File: src/rtl/io_mem_arb_pkg.sv
// Shared types for the io_mem two-port burst arbiter.
package io_mem_arb_pkg;

    // Width of the burstcount field stored per pending read.
    localparam int unsigned ArbBurstW = 4;

    typedef enum logic [0:0] {
        StIdle,
        StWrBurst
    } arb_state_e;

    typedef logic req_id_t;

    // One outstanding read: who issued it and how many beats come back.
    typedef struct packed {
        req_id_t                id;
        logic [ArbBurstW-1:0]   burstcount;
    } pend_entry_t;

endpackage

File: src/rtl/io_mem_rsp_fifo.sv
// Synchronous pending-read FIFO with same-cycle push/pop (legal when full).
module io_mem_rsp_fifo #(
    parameter int unsigned WIDTH = 5,
    parameter int unsigned DEPTH = 8
) (
    input  logic             clk_i,
    input  logic             rst_i,
    input  logic             push_i,
    input  logic [WIDTH-1:0] wdata_i,
    input  logic             pop_i,
    output logic [WIDTH-1:0] rdata_o,
    output logic             full_o,
    output logic             empty_o
);

    localparam int unsigned PtrW = (DEPTH > 1) ? $clog2(DEPTH) : 1;
    localparam logic [PtrW:0]   FullCnt = (PtrW + 1)'(DEPTH);
    localparam logic [PtrW-1:0] PtrOne  = PtrW'(1);
    localparam logic [PtrW:0]   CntOne  = (PtrW + 1)'(1);

    logic [WIDTH-1:0] mem_q [DEPTH];
    logic [WIDTH-1:0] mem_d [DEPTH];
    logic [PtrW-1:0]  wr_ptr_q, wr_ptr_d;
    logic [PtrW-1:0]  rd_ptr_q, rd_ptr_d;
    logic [PtrW:0]    count_q, count_d;
    logic             do_push;
    logic             do_pop;

    assign full_o  = (count_q == FullCnt);
    assign empty_o = (count_q == '0);
    assign rdata_o = mem_q[rd_ptr_q];

    // Pointer, occupancy and storage next-state.
    always_comb begin
        mem_d    = mem_q;
        wr_ptr_d = wr_ptr_q;
        rd_ptr_d = rd_ptr_q;
        count_d  = count_q;
        // A push into a full FIFO is fine when the head leaves the same cycle.
        do_push  = push_i && (!full_o || pop_i);
        do_pop   = pop_i && !empty_o;
        if (do_push) begin
            mem_d[wr_ptr_q] = wdata_i;
            wr_ptr_d        = wr_ptr_q + PtrOne;
        end
        if (do_pop) begin
            rd_ptr_d = rd_ptr_q + PtrOne;
        end
        case ({do_push, do_pop})
            2'b10:   count_d = count_q + CntOne;
            2'b01:   count_d = count_q - CntOne;
            default: count_d = count_q;
        endcase
    end

    // Pointer and occupancy registers.
    always_ff @(posedge clk_i) begin
        if (rst_i) begin
            wr_ptr_q <= '0;
            rd_ptr_q <= '0;
            count_q  <= '0;
        end else begin
            wr_ptr_q <= wr_ptr_d;
            rd_ptr_q <= rd_ptr_d;
            count_q  <= count_d;
        end
    end

    // Storage needs no reset; occupancy guards every read.
    always_ff @(posedge clk_i) begin
        mem_q <= mem_d;
    end

endmodule

File: src/rtl/io_mem_arbiter.sv
// Two-port Avalon-MM burst arbiter in front of the io_mem SDRAM master port.
module io_mem_arbiter
    import io_mem_arb_pkg::*;
#(
    parameter int unsigned ADDR_W     = 29,
    parameter int unsigned DATA_W     = 64,
    parameter int unsigned BURST_W    = 4,
    parameter int unsigned PEND_DEPTH = 8
) (
    input  logic                clk_clk,
    input  logic                reset_reset,

    input  logic [ADDR_W-1:0]   r0_address,
    input  logic                r0_read,
    input  logic                r0_write,
    input  logic [DATA_W-1:0]   r0_writedata,
    input  logic [DATA_W/8-1:0] r0_byteenable,
    input  logic [BURST_W-1:0]  r0_burstcount,
    output logic                r0_waitrequest,
    output logic [DATA_W-1:0]   r0_readdata,
    output logic                r0_readdatavalid,

    input  logic [ADDR_W-1:0]   r1_address,
    input  logic                r1_read,
    input  logic                r1_write,
    input  logic [DATA_W-1:0]   r1_writedata,
    input  logic [DATA_W/8-1:0] r1_byteenable,
    input  logic [BURST_W-1:0]  r1_burstcount,
    output logic                r1_waitrequest,
    output logic [DATA_W-1:0]   r1_readdata,
    output logic                r1_readdatavalid,

    output logic [ADDR_W-1:0]   m_address,
    output logic                m_read,
    output logic                m_write,
    output logic [DATA_W-1:0]   m_writedata,
    output logic [DATA_W/8-1:0] m_byteenable,
    output logic [BURST_W-1:0]  m_burstcount,
    input  logic                m_waitrequest,
    input  logic [DATA_W-1:0]   m_readdata,
    input  logic                m_readdatavalid,

    output logic                rsp_err
);

    localparam logic [BURST_W-1:0]   BcOne  = BURST_W'(1);
    localparam logic [ArbBurstW:0]   CntOne = (ArbBurstW + 1)'(1);

    arb_state_e             state_q, state_d;
    req_id_t                last_grant_q, last_grant_d;
    req_id_t                owner_q, owner_d;
    logic [BURST_W-1:0]     beats_left_q, beats_left_d;
    logic [ArbBurstW-1:0]   rsp_cnt_q, rsp_cnt_d;
    logic                   rsp_err_q, rsp_err_d;

    logic                   elig0, elig1;
    logic                   gnt_valid;
    req_id_t                gnt_id;
    logic                   sel_read, sel_write;
    logic [BURST_W-1:0]     sel_bc;
    logic                   accept;
    logic                   push;
    logic                   pop;
    logic                   fifo_full, fifo_empty;
    pend_entry_t            push_entry;
    pend_entry_t            head;
    logic                   rsp_beat;
    logic                   rsp_last;
    logic [ArbBurstW:0]     rsp_cnt_inc;

    // Reads are held off while the FIFO is full, even if a pop is in flight.
    assign elig0 = r0_write || (r0_read && !fifo_full);
    assign elig1 = r1_write || (r1_read && !fifo_full);

    // Grant selection: round-robin in IDLE, locked to the owner mid-burst.
    always_comb begin
        gnt_valid = 1'b0;
        gnt_id    = 1'b0;
        case (state_q)
            StIdle: begin
                if (elig0 && elig1) begin
                    gnt_valid = 1'b1;
                    gnt_id    = ~last_grant_q;
                end else if (elig0) begin
                    gnt_valid = 1'b1;
                    gnt_id    = 1'b0;
                end else if (elig1) begin
                    gnt_valid = 1'b1;
                    gnt_id    = 1'b1;
                end
            end
            StWrBurst: begin
                gnt_valid = 1'b1;
                gnt_id    = owner_q;
            end
            default: ;
        endcase
        // Keep the master port quiet while reset is held.
        if (reset_reset) begin
            gnt_valid = 1'b0;
        end
    end

    // Command mux to the master port and per-requester stalls.
    always_comb begin
        sel_read     = gnt_id ? r1_read       : r0_read;
        sel_write    = gnt_id ? r1_write      : r0_write;
        sel_bc       = gnt_id ? r1_burstcount : r0_burstcount;
        m_address    = gnt_id ? r1_address    : r0_address;
        m_writedata  = gnt_id ? r1_writedata  : r0_writedata;
        m_byteenable = gnt_id ? r1_byteenable : r0_byteenable;
        m_burstcount = sel_bc;
        m_read       = gnt_valid && sel_read && (state_q == StIdle);
        m_write      = gnt_valid && sel_write;
        r0_waitrequest = !(gnt_valid && (gnt_id == 1'b0)) || m_waitrequest;
        r1_waitrequest = !(gnt_valid && (gnt_id == 1'b1)) || m_waitrequest;
        accept       = (m_read || m_write) && !m_waitrequest;
    end

    // Arbitration FSM next-state: burst lock, beat counting, read tagging.
    always_comb begin
        state_d      = state_q;
        last_grant_d = last_grant_q;
        owner_d      = owner_q;
        beats_left_d = beats_left_q;
        push         = 1'b0;
        push_entry.id         = gnt_id;
        push_entry.burstcount = ArbBurstW'(sel_bc);
        case (state_q)
            StIdle: begin
                if (accept) begin
                    if (m_read) begin
                        push         = 1'b1;
                        last_grant_d = gnt_id;
                    end else if (sel_bc > BcOne) begin
                        beats_left_d = sel_bc - BcOne;
                        owner_d      = gnt_id;
                        state_d      = StWrBurst;
                    end else begin
                        last_grant_d = gnt_id;
                    end
                end
            end
            StWrBurst: begin
                if (accept) begin
                    beats_left_d = beats_left_q - BcOne;
                    if (beats_left_q <= BcOne) begin
                        last_grant_d = owner_q;
                        state_d      = StIdle;
                    end
                end
            end
            default: state_d = StIdle;
        endcase
    end

    // Response routing: beats go to the head entry's requester until its burst is done.
    always_comb begin
        rsp_beat    = m_readdatavalid && !fifo_empty && !reset_reset;
        rsp_cnt_inc = {1'b0, rsp_cnt_q} + CntOne;
        // A zero burstcount is treated as a single beat.
        rsp_last    = rsp_cnt_inc >= {1'b0, head.burstcount};
        pop         = rsp_beat && rsp_last;
        rsp_cnt_d   = rsp_cnt_q;
        if (rsp_beat) begin
            rsp_cnt_d = rsp_last ? '0 : rsp_cnt_inc[ArbBurstW-1:0];
        end
        rsp_err_d   = rsp_err_q || (m_readdatavalid && fifo_empty);
        r0_readdata      = m_readdata;
        r1_readdata      = m_readdata;
        r0_readdatavalid = rsp_beat && (head.id == 1'b0);
        r1_readdatavalid = rsp_beat && (head.id == 1'b1);
    end

    assign rsp_err = rsp_err_q;

    // Arbitration and response state registers.
    always_ff @(posedge clk_clk) begin
        if (reset_reset) begin
            state_q      <= StIdle;
            last_grant_q <= 1'b1;
            owner_q      <= 1'b0;
            beats_left_q <= '0;
            rsp_cnt_q    <= '0;
            rsp_err_q    <= 1'b0;
        end else begin
            state_q      <= state_d;
            last_grant_q <= last_grant_d;
            owner_q      <= owner_d;
            beats_left_q <= beats_left_d;
            rsp_cnt_q    <= rsp_cnt_d;
            rsp_err_q    <= rsp_err_d;
        end
    end

    io_mem_rsp_fifo #(
        .WIDTH ($bits(pend_entry_t)),
        .DEPTH (PEND_DEPTH)
    ) u_rsp_fifo (
        .clk_i   (clk_clk),
        .rst_i   (reset_reset),
        .push_i  (push),
        .wdata_i (push_entry),
        .pop_i   (pop),
        .rdata_o (head),
        .full_o  (fifo_full),
        .empty_o (fifo_empty)
    );

endmodule
File: config.mk
export PLATFORM = asap7
export DESIGN_NAME = io_mem_arbiter
export DESIGN_NICKNAME = d
export VERILOG_FILES = /design/src/rtl/io_mem_arb_pkg.sv /design/src/rtl/io_mem_rsp_fifo.sv /design/src/rtl/io_mem_arbiter.sv
export SDC_FILE = /design/constraint.sdc
export NUM_CORES = 1
export LEC_CHECK = 0
export BUFFER_PORTS_ARGS = -buffer_cell BUFx2_ASAP7_75t_R
export CORE_AREA = 1 1 16.8 17
export CORNER = WC
export CTS_BUF_LIST = BUFx8_ASAP7_75t_R
export CTS_CLUSTER_DIAMETER = 25
export DETAILED_ROUTE_END_ITERATION = 10
export DIE_AREA = 0 0 17.8 18
export GPL_TIMING_DRIVEN = 0
export PLACE_DENSITY_LB_ADDON = 0.08
export SYNTH_ARGS = -nofsm -noshare
export SYNTH_HDL_FRONTEND = slang
export SYNTH_SLANG_ARGS = --single-unit
File: constraint.sdc
# times in ps, capacitances in fF
create_clock -name clk_clk -period 1651 [get_ports clk_clk]
set_input_delay 165.1 -clock clk_clk [delete_from_list [all_inputs] [get_ports clk_clk]]
set_output_delay 165.1 -clock clk_clk [all_outputs]
set_load 1 [all_outputs]
# Word level (Yosys, flattened, before mapping)
# Cells that the tools add are included.
# word_totals
ff_bits	62
inputBits	282
# classes
add_sub_neg	7
order_cmp	6
eq_ne	9
mux	42
bitwise_logic	7
n_reduce_logical	36
# ops
operator	n
$mux 64	1
$bwmux 40	1
$mux 29	1
$mux 4	6
$mux 1	21
$logic_and 1x1->1	18
$pmux 4 s2	2
$bmux 5 s3	1
$demux 5 s3	1
$mux 5	3
$reduce_and 4->1	3
$sub 4x1->4 const B	3
$ge 4x4->1 const B	2
$mux 8	1
$not 3->4	2
$pmux 1 s2	4
$logic_or 1x1->1	7
$add 3x1->3 const B	2
$logic_not 1->1	6
$ne 2x1->1 const B	3
$add 4x1->5 const B	1
$ge 5x4->1	1
$not 1->1	5
$add 4x1->4 const B	1
other kinds (10)	11

# Depth between registers and ports, before layout
# Gate-level depths: netlist of the first run.
# depth
depth_word	18
ltp_mapped	14
ltp_nobuf	12

# Cells and area by module
# A second synthesis of the first run with hierarchy kept.
# unflattened
hier_cells	818
area_unflattened_um2	83.675
# by_module_without_submodules
mod	instances	cells_each	area_each_um2
io_mem_arbiter	1	508	45.956
io_mem_rsp_fifo	1	310	37.718

# Worst setup path before layout of the first run
# OpenSTA, ideal clock, no wires.
# synth_timing
path_kind	in2out
from	in r0_read
to	out m_write
arrival_ps	508.2
t_required_ps	1485.9
setup_slack_ps	977.7
stages	7
n_path_buf	2
path_cell_list	OA211x2 -> AO221x2 -> OA21x2 -> BUFx2 -> BUFx2 -> AND2x2 -> OA21x2
# synth_via
elab_chain_cells	7
word_cells_on_any_way	12
cone_classes	mux (8); reduce/logical (4)
# synth_lines
element	line_no	source
start: declaration	io_mem_arbiter.sv:14	input logic r0_read,
$logic_and 1x1->1 (*)	io_mem_arbiter.sv:72	assign elig0 = r0_write || (r0_read && !fifo_full);
$logic_or 1x1->1 (*)	io_mem_arbiter.sv:72	
$mux 1 or $logic_and 1x1->1 (tied branches)	io_mem_arbiter.sv:84, io_mem_arbiter.sv:81	
$mux 1	io_mem_arbiter.sv:81	if (elig0 && elig1) begin
$pmux 1 s2	io_mem_arbiter.sv:79	case (state_q)
$mux 1 (on tied branches)	io_mem_arbiter.sv:99, io_mem_arbiter.sv:107	
$logic_and 1x1->1 (*)	io_mem_arbiter.sv:114	m_write = gnt_valid && sel_write;
end: declaration	io_mem_arbiter.sv:35	output logic m_write,
# Every way passes the cells marked *; elsewhere a longest branch is shown, timed or not.

# Worst setup path after layout of the first run
# layout_timing
from	reg u_rsp_fifo.count_q[2]
to	out m_byteenable[0]
# layout_via
elab_chain_cells	9
word_cells_on_any_way	12
cone_classes	eq/ne (1); mux (5); reduce/logical (6)
# layout_lines
element	line_no	source
start: declaration	io_mem_rsp_fifo.sv:25	logic [PtrW:0] count_q, count_d;
start signal: assignment	io_mem_rsp_fifo.sv:65	count_q <= count_d;
$eq 4x4->1 (*)	io_mem_rsp_fifo.sv:29	assign full_o = (count_q == FullCnt);
$logic_not 1->1 (*)	io_mem_arbiter.sv:72, io_mem_arbiter.sv:73	
$logic_and 1x1->1	io_mem_arbiter.sv:73	assign elig1 = r1_write || (r1_read && !fifo_full);
$logic_or 1x1->1	io_mem_arbiter.sv:73	
$mux 1	io_mem_arbiter.sv:87	end else if (elig1) begin
$mux 1	io_mem_arbiter.sv:84	end else if (elig0) begin
$mux 1 (*)	io_mem_arbiter.sv:81	
$pmux 1 s2 (*)	io_mem_arbiter.sv:79	
$mux 8 (*)	io_mem_arbiter.sv:111	m_byteenable = gnt_id ? r1_byteenable : r0_byteenable;
end: declaration	io_mem_arbiter.sv:37	output logic [DATA_W/8-1:0] m_byteenable,
# Marks and branches as above.

==> flow_metrics.tcl, run 1 <==
set metrics [dict create \
    drc 0 \
    synth_cell_type_count 39 \
    r2r_slack_ps 1006 \
    cts_tree "built" \
    synth.cell_area_um2 83.7 \
    hold_class "reg2reg" \
    first_pass_iters 3 \
    post-cts-setup-buffers 0 \
    synthArstFlopShare_pct 0 \
    detail_route.vias_per_cell 6.41 \
    cts_resized 0 \
    ant_nets 0 \
    stdcell_count 1397 \
    grt_max_degree 11 \
    status "complete, no violations" \
    cts-root-buf "BUFx8" \
    grt_pass1_wl_um 4850 \
    gr-usage-all-layers_pct 12.3 \
    grt_pass1_vias 8641 \
    clock_latency_ps 76 \
    dp_hpwl_um 2960 \
    maxSlewHeadroom_pct 56.0 \
    synth_top_area_cell "DFFHQNx1" \
    cp_max_fo 10 \
    min_period_ps 819 \
    finalHoldViolCount 0 \
    dp_cells 1383 \
    path_class "reg2out" \
    max_freq_ghz 1.22 \
    cp.arrival_ps 653 \
    overflow 0 \
    clock-sinks 62 \
    rows 58 \
    cts_hold_buf 0 \
    yosysTopAreaCellShare_pct 21.6 \
    die_h_um 18 \
    die-area_um2 320 \
    synthTopCellsByArea "DFFHQNx1, BUFx2, AND2x2, AO21x1, OA21x2" \
    finalWeightedCongestion 0.634 \
    fp.dieW_um 17.8 \
    drt-total-wl_um 3400 \
    tightest_slew_ps 141 \
    htreeDepth 3 \
    netlist_instances 810 \
    yosys_warnings 1 \
    clkTransAtPathRegs_ps 20 \
    synth-seq-cells 62 \
    cap_violations 0 \
    tns_ps 0 \
    skew_ps 4.28 \
    synthFlopType "DFFHQNx1" \
    io_buffer_count 457 \
    ys_seq_area_share_pct 21.6 \
    finalCritPeriodShare_pct 49.6 \
    drt_iter0_markers 155 \
    cts_buffer_depth 2 \
    end_kind "output pin" \
    fin_nets 1561 \
    cts_buffers 9 \
    pin_count 522 \
    rsz0062_at_grt "no" \
    leakagePower_nw 1590 \
    powerDensity_nw_per_um2 1360 \
    initial_core_util_pct 33.9 \
    num_antenna_cells 0 \
    yosysMostFrequentCell "BUFx2" \
    avgSynthCellArea_um2 0.103 \
    core_um2 247 \
    synth_fp_nets 1093 \
    vias 8954 \
    synth_common_cells "BUFx2, AND2x2, AO21x1" \
    startpoint_type "flop" \
    setup_viol 0 \
    cp.required_ps 1486 \
    wl_per_cell_um 2.43 \
    area_growth_pct 46.8 \
    drive_gt1_share_pct 69.6 \
    slew_viol_final 0 \
    vdd_ir_drop_max_uv 987 \
]
## registers in the layout, summed over array words and instances (netlist names), 3 cells and up
name / flops
beats_left_q: 4
rsp_cnt_q: 4
u_rsp_fifo.count_q: 4
u_rsp_fifo.mem_q: 40
u_rsp_fifo.rd_ptr_q: 3
u_rsp_fifo.wr_ptr_q: 3
## cell families (layout without fill, tap and decap cells)
group / after synthesis / after routing / share of synthesized area (%)
fa+ha+maj: 2 / 2 / 0.401
simple gates: 274 / 274 / 29.3
buf+inv: 226 / 697 / 18.5
xor+xnor: 10 / 10 / 1.92
flops: 62 / 62 / 21.6
compound gates: 236 / 236 / 28.3
## routing by layer
layer	vias to the layer above	wire (µm)	GRT usage, %
M3	811	1260	19.9
M1	3491	-	-
M5	2	437	8.48
M4	360	592	10.5
M6	2	0	0
M7	-	0	0
M2	4288	1110	23.1
## power by group
| group | internal [W] | switching (W) | total, W |
|---|---|---|---|
| Sequential | 0.0000417 | 0.00000292 | 0.0000447 |
| Combinational | 0.0000504 | 0.0000363 | 0.0000880 |
| Clock | 0.0000223 | 0.0000124 | 0.0000348 |
## metrics by stage
step	utilization (%)	cell area [µm²]	setup WS (ps)	total power, W	hold slack [ps]
floorplan	-	83.7	978	0.000103	93.5
global placement	48.8	120	854	0.000134	97.8
detailed placement	48.8	120	857	0.000134	96.6
CTS	49.7	123	829	0.000169	97.8
global route	49.7	123	800	0.000174	101
finish	49.7	123	832	0.000168	97.8
## path summary, 6_finish.rpt
kind                                             end             startpoint  cells past startpoint
worst max-delay path                 m_byteenable[0]  u_rsp_fifo.count_q[2]                      9
worst min-delay path            u_rsp_fifo.mem_q[30]   u_rsp_fifo.mem_q[30]                      2
worst max register to register               owner_q  u_rsp_fifo.count_q[2]                     12
worst min register to register  u_rsp_fifo.mem_q[30]   u_rsp_fifo.mem_q[30]                      2
## critical path: stages (launching register included)
cell and delay (ps):
DFFHQNx1 113, NAND3x2 53, OA211x2 52, AOI221x1 43, OA21x2 55, BUFx2 50, BUFx2 62, BUFx2 59
AO21x1 48, BUFx2 36
## layout by cell type, fill, tap and decap left out, types with 2 or more instances in the layout
cell type / netlist / final
BUFx6f: 3 / 3
OAI21x1: 3 / 3
DFFHQNx1: 62 / 62
OA21x2: 59 / 59
INVx1: 45 / 45
AOI211x1: 2 / 2
OR2x2: 10 / 10
NOR2x1: 18 / 18
BUFx8: 0 / 14
BUFx2: 171 / 628
OR4x1: 6 / 6
AO21x1: 122 / 122
XNOR2x2: 10 / 10
BUFx3: 5 / 5
OA211x2: 28 / 28
AND2x2: 123 / 123
OR3x1: 31 / 31
NAND2x1: 65 / 65
OA22x2: 2 / 2
AND3x1: 14 / 14
AND4x1: 2 / 2
AOI21x1: 11 / 11
## cell type report
class                      instances  area [µm²]
inverter                          46        2.03
fill                            1504         124
buffer                           180        13.5
tap                              116        3.38
clock buffer                      14        2.45
sequential                        62        18.1
multi-input combinational        522        50.1
timing repair buffer             457        33.3
Power figures use the tool's default switching activity.
==> run 2: changes to the inputs <==
--- a/config.mk
+++ b/config.mk
@@ -6,12 +6,12 @@
 export NUM_CORES = 1
 export LEC_CHECK = 0
 export BUFFER_PORTS_ARGS = -buffer_cell BUFx2_ASAP7_75t_R
-export CORE_AREA = 1 1 16.8 17
+export CORE_AREA = 1 1 16.7 16.9
 export CORNER = WC
 export CTS_BUF_LIST = BUFx8_ASAP7_75t_R
 export CTS_CLUSTER_DIAMETER = 25
 export DETAILED_ROUTE_END_ITERATION = 10
-export DIE_AREA = 0 0 17.8 18
+export DIE_AREA = 0 0 17.7 17.9
 export GPL_TIMING_DRIVEN = 0
 export PLACE_DENSITY_LB_ADDON = 0.08
 export SYNTH_ARGS = -nofsm -noshare
==> constraint.sdc (replaced) <==
# times in ps, capacitances in fF
create_clock -name clk_clk -period 734 [get_ports clk_clk]
set_input_delay 73.4 -clock clk_clk [delete_from_list [all_inputs] [get_ports clk_clk]]
set_output_delay 73.4 -clock clk_clk [all_outputs]
set_load 1 [all_outputs]
==> run 2 against run 1 <==
  * Sequential share of layout area is essentially flat
  * Register-to-register slack worse by 910 ps
  * Non-clock buffer count up 2
  * Final cell count grew 0.29%
  * Routed wire length is 3.1% lower
  * Die area shrank 1.1%
  * Clock skew rose by 0.15 ps
  * Hold slack worse by 39 ps
  * Global-route usage fell by 0.14 points
  * Final area hardly changed
  * Clock-buffer cell count fell by 3
==> flow_metrics.tcl, run 2 (synthesized netlist as in run 1, its figures left out) <==
set metrics [dict create \
    status "complete, no violations" \
    end_kind "output pin" \
    hold_class "in2reg" \
    cap_violations 0 \
    cts_hold_buf 0 \
    drc 0 \
    htreeDepth 3 \
    clkTransAtPathRegs_ps 21 \
    die_h_um 17.9 \
    drive_gt1_share_pct 69.6 \
    hp-start "m_readdatavalid" \
    first_pass_iters 3 \
    drt-m2-wl_um 1110 \
    powerDensity_nw_per_um2 2980 \
    num_antenna_cells 0 \
    min_period_ps 712 \
    clock_latency_ps 76 \
    fill_cells 1474 \
    wl_m3_um 1170 \
    gr-usage-all-layers_pct 12.2 \
    worstHoldEndpoint "rsp_err" \
    path_class "reg2out" \
    skew_ps 4.43 \
    io_buffer_count 457 \
    layout_commonest_cell "BUFx2" \
    max_freq_ghz 1.40 \
    vdd_ir_drop_max_uv 2170 \
    cts_tree "built" \
    setup_viol 0 \
    rsz0062_at_grt "no" \
    startpoint_type "flop" \
    mostFrequentLayoutCells "BUFx2, AND2x2, AO21x1" \
    overflow 0 \
    cts_buffers 9 \
    dp_hpwl_um 2900 \
    drt_iter0_markers 117 \
    finalHoldViolCount 0 \
    grt_pass1_vias 8457 \
    initial_core_util_pct 34.1 \
    fin_nets 1563 \
    cp_max_fo 10 \
    r2r_slack_ps 93 \
    cp.required_ps 661 \
    r2r-end "u_rsp_fifo.mem_q[36]" \
    tns_ps 0 \
    cts-root-buf "BUFx8" \
    clock-sinks 62 \
    drt-total-wl_um 3290 \
    pin_count 522 \
    cp.arrival_ps 639 \
    leakagePower_nw 1590 \
    whs_ps 58.8 \
    grt_pass1_wl_um 4770 \
    worstReg2RegStart "u_rsp_fifo.rd_ptr_q[1]" \
    ant_nets 0 \
    largest_register "u_rsp_fifo.mem_q" \
    core_um2 245 \
    die-area_um2 317 \
    reg2reg_depth 11 \
    vias 8905 \
    fp.dieW_um 17.7 \
    detail_route.vias_per_cell 6.36 \
    min_path_cells 3 \
    wl_per_cell_um 2.35 \
    cts_buffer_depth 2 \
    maxSlewHeadroom_pct 53.9 \
    largest_register_ffs 40 \
    slew_viol_final 0 \
    area_growth_pct 46.7 \
    finalCritPeriodShare_pct 97.1 \
    grt_max_degree 11 \
    tightest_slew_ps 147 \
    wl_m4_um 608 \
    finalWeightedCongestion 0.646 \
    rows 58 \
]
run 2: cell count changes in the layout (fill, tap and decap cells not counted), sizes merged:
| cell | delta |
|---|---|
| BUF | -1 |
| INV | +5 |
run 2: routing by layer:
layer | global-route usage, % | vias to the layer above | share of wire [%]
M3 | 18.3 | 839 | 35
M7 | 0 | - | 0
M4 | 10.6 | 345 | 18
M6 | 0 | 2 | 0
M2 | 24.0 | 4220 | 34
M1 | - | 3497 | -
M5 | 8.57 | 2 | 13
run 2: layout make-up:
type | count | area (µm²) | share of cell area, %
flip-flops and latches | 62 | 18.1 | 14.7
repair buffers | 459 | 33.5 | 27.3
inverters | 46 | 2.03 | 1.65
clock inverters | 5 | 0.292 | 0.238
well taps | 116 | 3.38 | 2.76
multi-input cells | 522 | 50.1 | 40.8
plain buffers | 180 | 13.5 | 11.0
clock buffers | 11 | 1.92 | 1.57
run 2: report_power, final:
part / total, W / switching, W / internal (W)
Clock: 0.0000702 / 0.0000292 / 0.0000410
Combinational: 0.000196 / 0.0000811 / 0.000114
Sequential: 0.000100 / 0.00000635 / 0.0000937
run 2: worst max-delay path by stage:
stage / from / endpoint / slack, ps / cells after the start
CTS: u_rsp_fifo.count_q[1] / m_writedata[51] / 17 / 9
detailed placement: u_rsp_fifo.count_q[0] / owner_q / 85 / 12
global placement: u_rsp_fifo.count_q[2] / m_writedata[52] / 82 / 9
finish: u_rsp_fifo.count_q[1] / m_writedata[51] / 22 / 9
floorplan: u_rsp_fifo.count_q[2] / owner_q / 111 / 12
global route: u_rsp_fifo.count_q[1] / m_writedata[51] / 0.1 / 9
run 2: through the flow:
stage	instances	setup WS [ps]	power, W	instance area, µm²	util (%)
after floorplan	810	111	0.000229	83.7	-
final	1401	21.5	0.000366	123	50.1
after global placement	1383	81.7	0.000299	120	49.1
after CTS	1401	17.3	0.000368	123	50.1
after global routing	1401	0.128	0.000381	123	50.1
after detailed placement	1383	84.8	0.000299	120	49.1
run 2: worst max-delay path: stages, from the launching register on:
cell and delay [ps]:
DFFHQNx1 101, NAND3x2 29, OA211x2 56, AO221x2 75
OA21x2 62, BUFx2 56, BUFx2 59, AND2x2 41
AO21x1 41, BUFx2 36
run 2: timing repair:
item / in CTS / in global routing
gates cloned: 0 / 0
gates resized for setup: 0 / 1
setup endpoints to repair: 2 / 3
setup buffers: 2 / 0
==> run 3: changes to the inputs <==
--- a/config.mk
+++ b/config.mk
@@ -14,6 +14,7 @@
 export DIE_AREA = 0 0 17.7 17.9
 export GPL_TIMING_DRIVEN = 0
 export PLACE_DENSITY_LB_ADDON = 0.08
+export RECOVER_POWER = 100
 export SYNTH_ARGS = -nofsm -noshare
 export SYNTH_HDL_FRONTEND = slang
 export SYNTH_SLANG_ARGS = --single-unit
==> run 3 against run 2 <==
  * Routed wire length about the same
  * Utilization down 0.095 points
  * Combinational power about the same
  * Sequential share of layout area about the same
  * Maximum frequency about the same
  * Final cell count unchanged
  * Largest cell class unchanged
  * Largest power group unchanged
==> flow_metrics.tcl, run 3 (synthesized netlist as in run 1, its figures left out) <==
set metrics [dict create \
    status "complete, no violations" \
    clock_latency_ps 76 \
    die_h_um 17.9 \
    tightest_slew_ps 147 \
    end_kind "output pin" \
    finalWeightedCongestion 0.646 \
    initial_core_util_pct 34.1 \
    finalCritPeriodShare_pct 97.1 \
    cts_buffers 9 \
    cp_max_fo 10 \
    first_pass_iters 3 \
    cap_violations 0 \
    largest_register "u_rsp_fifo.mem_q" \
    fill_cells 1478 \
    rsz0062_at_grt "no" \
    clock-sinks 62 \
    core_um2 245 \
    cts_buffer_depth 2 \
    grt_pass1_vias 8457 \
    grt_max_degree 11 \
    place_area_um2 120 \
    maxSlewHeadroom_pct 53.9 \
    cp.arrival_ps 640 \
    dp_hpwl_um 2900 \
    detail_route.vias_per_cell 6.36 \
    die-area_um2 317 \
    cp-startpoint "u_rsp_fifo.count_q[1]" \
    overflow 0 \
    skew_ps 4.43 \
    vdd_ir_drop_max_uv 2170 \
    drt_iter0_markers 117 \
    fp.dieW_um 17.7 \
    clkTransAtPathRegs_ps 21 \
    regArea_um2 18.1 \
    finalHoldViolCount 0 \
    design_area_um2 123 \
    drc 0 \
    leakagePower_nw 1580 \
    largest_register_ffs 40 \
    fin_nets 1563 \
    hold_class "in2reg" \
    cts_tree "built" \
    htreeDepth 3 \
    mostFrequentLayoutCells "BUFx2, AND2x2, AO21x1" \
    max_freq_ghz 1.40 \
    drt-total-wl_um 3300 \
    layout_commonest_cell "BUFx2" \
    hp-start "m_readdatavalid" \
    vias 8905 \
    cts-root-buf "BUFx8" \
    slew_viol_final 0 \
    cp.required_ps 661 \
    min_period_ps 713 \
    path_class "reg2out" \
    io_buffer_count 457 \
    drive_gt1_share_pct 69.6 \
    powerDensity_nw_per_um2 2990 \
    pin_count 522 \
    area_growth_pct 46.4 \
    startpoint_type "flop" \
    gr-usage-all-layers_pct 12.2 \
    rows 58 \
    num_antenna_cells 0 \
    multi_input_area_um2 50.1 \
    ant_nets 0 \
    setup_viol 0 \
    tns_ps 0 \
    wl_per_cell_um 2.35 \
    grt_pass1_wl_um 4770 \
    worstReg2RegStart "u_rsp_fifo.count_q[1]" \
]
## run 3: cell count changes in the layout (fill, tap and decap cells not counted)
cell	before	now
OR2x4	1	2
BUFx2	629	633
BUFx3	6	4
BUFx6f	3	1
OR2x6	1	0
## run 3: critical path, stage by stage (launching register included)
cell and delay [ps]:
DFFHQNx1 101, NAND3x2 30, OA211x2 56, AO221x2 75
OA21x2 62, BUFx2 56, BUFx2 59, AND2x2 41
AO21x1 41, BUFx2 36
## run 3: metrics by stage
stage	utilization, %	hold WS, ps	cells	worst slack [ps]	power, W
3_3_place_gp	49.1	97.1	1383	81.7	0.000299
3_5_place_dp	49.1	96.1	1383	84.8	0.000299
4_1_cts	50.1	56.7	1401	17.3	0.000368
6_report	50.0	58.8	1401	21.0	0.000366
5_1_grt	50.0	55.9	1401	0.128	0.000380
2_1_floorplan	-	93.5	810	111	0.000229
## run 3: final timing paths
kind,to,slack (ps),cells after the start
min reg2reg,u_rsp_fifo.mem_q[35],96,2
max,m_writedata[51],21,9
max reg2reg,owner_q,68,12
min,rsp_err,59,3
## run 3: repair_timing
action / 4_1_cts / 5_1_grt
pin swaps: 0 / 0
endpoints found under the setup margin: 2 / 3
hold buffers: 0 / 0
setup buffers: 2 / 0
gates resized for setup: 0 / 1
## run 3: power by group
| part | switching (W) | leakage (nW) | internal (W) |
|---|---|---|---|
| Sequential | 0.00000635 | 176 | 0.0000937 |
| Combinational | 0.0000810 | 1360 | 0.000113 |
| Clock | 0.0000293 | 39.8 | 0.0000410 |
## run 3: cell type report
type                            instances  area share, %
Multi-Input combinational cell        522           40.9
Clock inverter                          5          0.238
Tap cell                              116           2.76
Sequential cell                        62           14.8
Inverter                               46           1.65
Timing Repair Buffer                  459           27.3
Buffer                                180           10.9
Clock buffer                           11           1.57
## run 3: metal layers
layer  GRT usage (%)  wire length [µm]
M7                 0                 0
M6                 0                 0
M5              8.57               413
M4              10.6               604
M3              18.3              1170
M2              24.0              1110
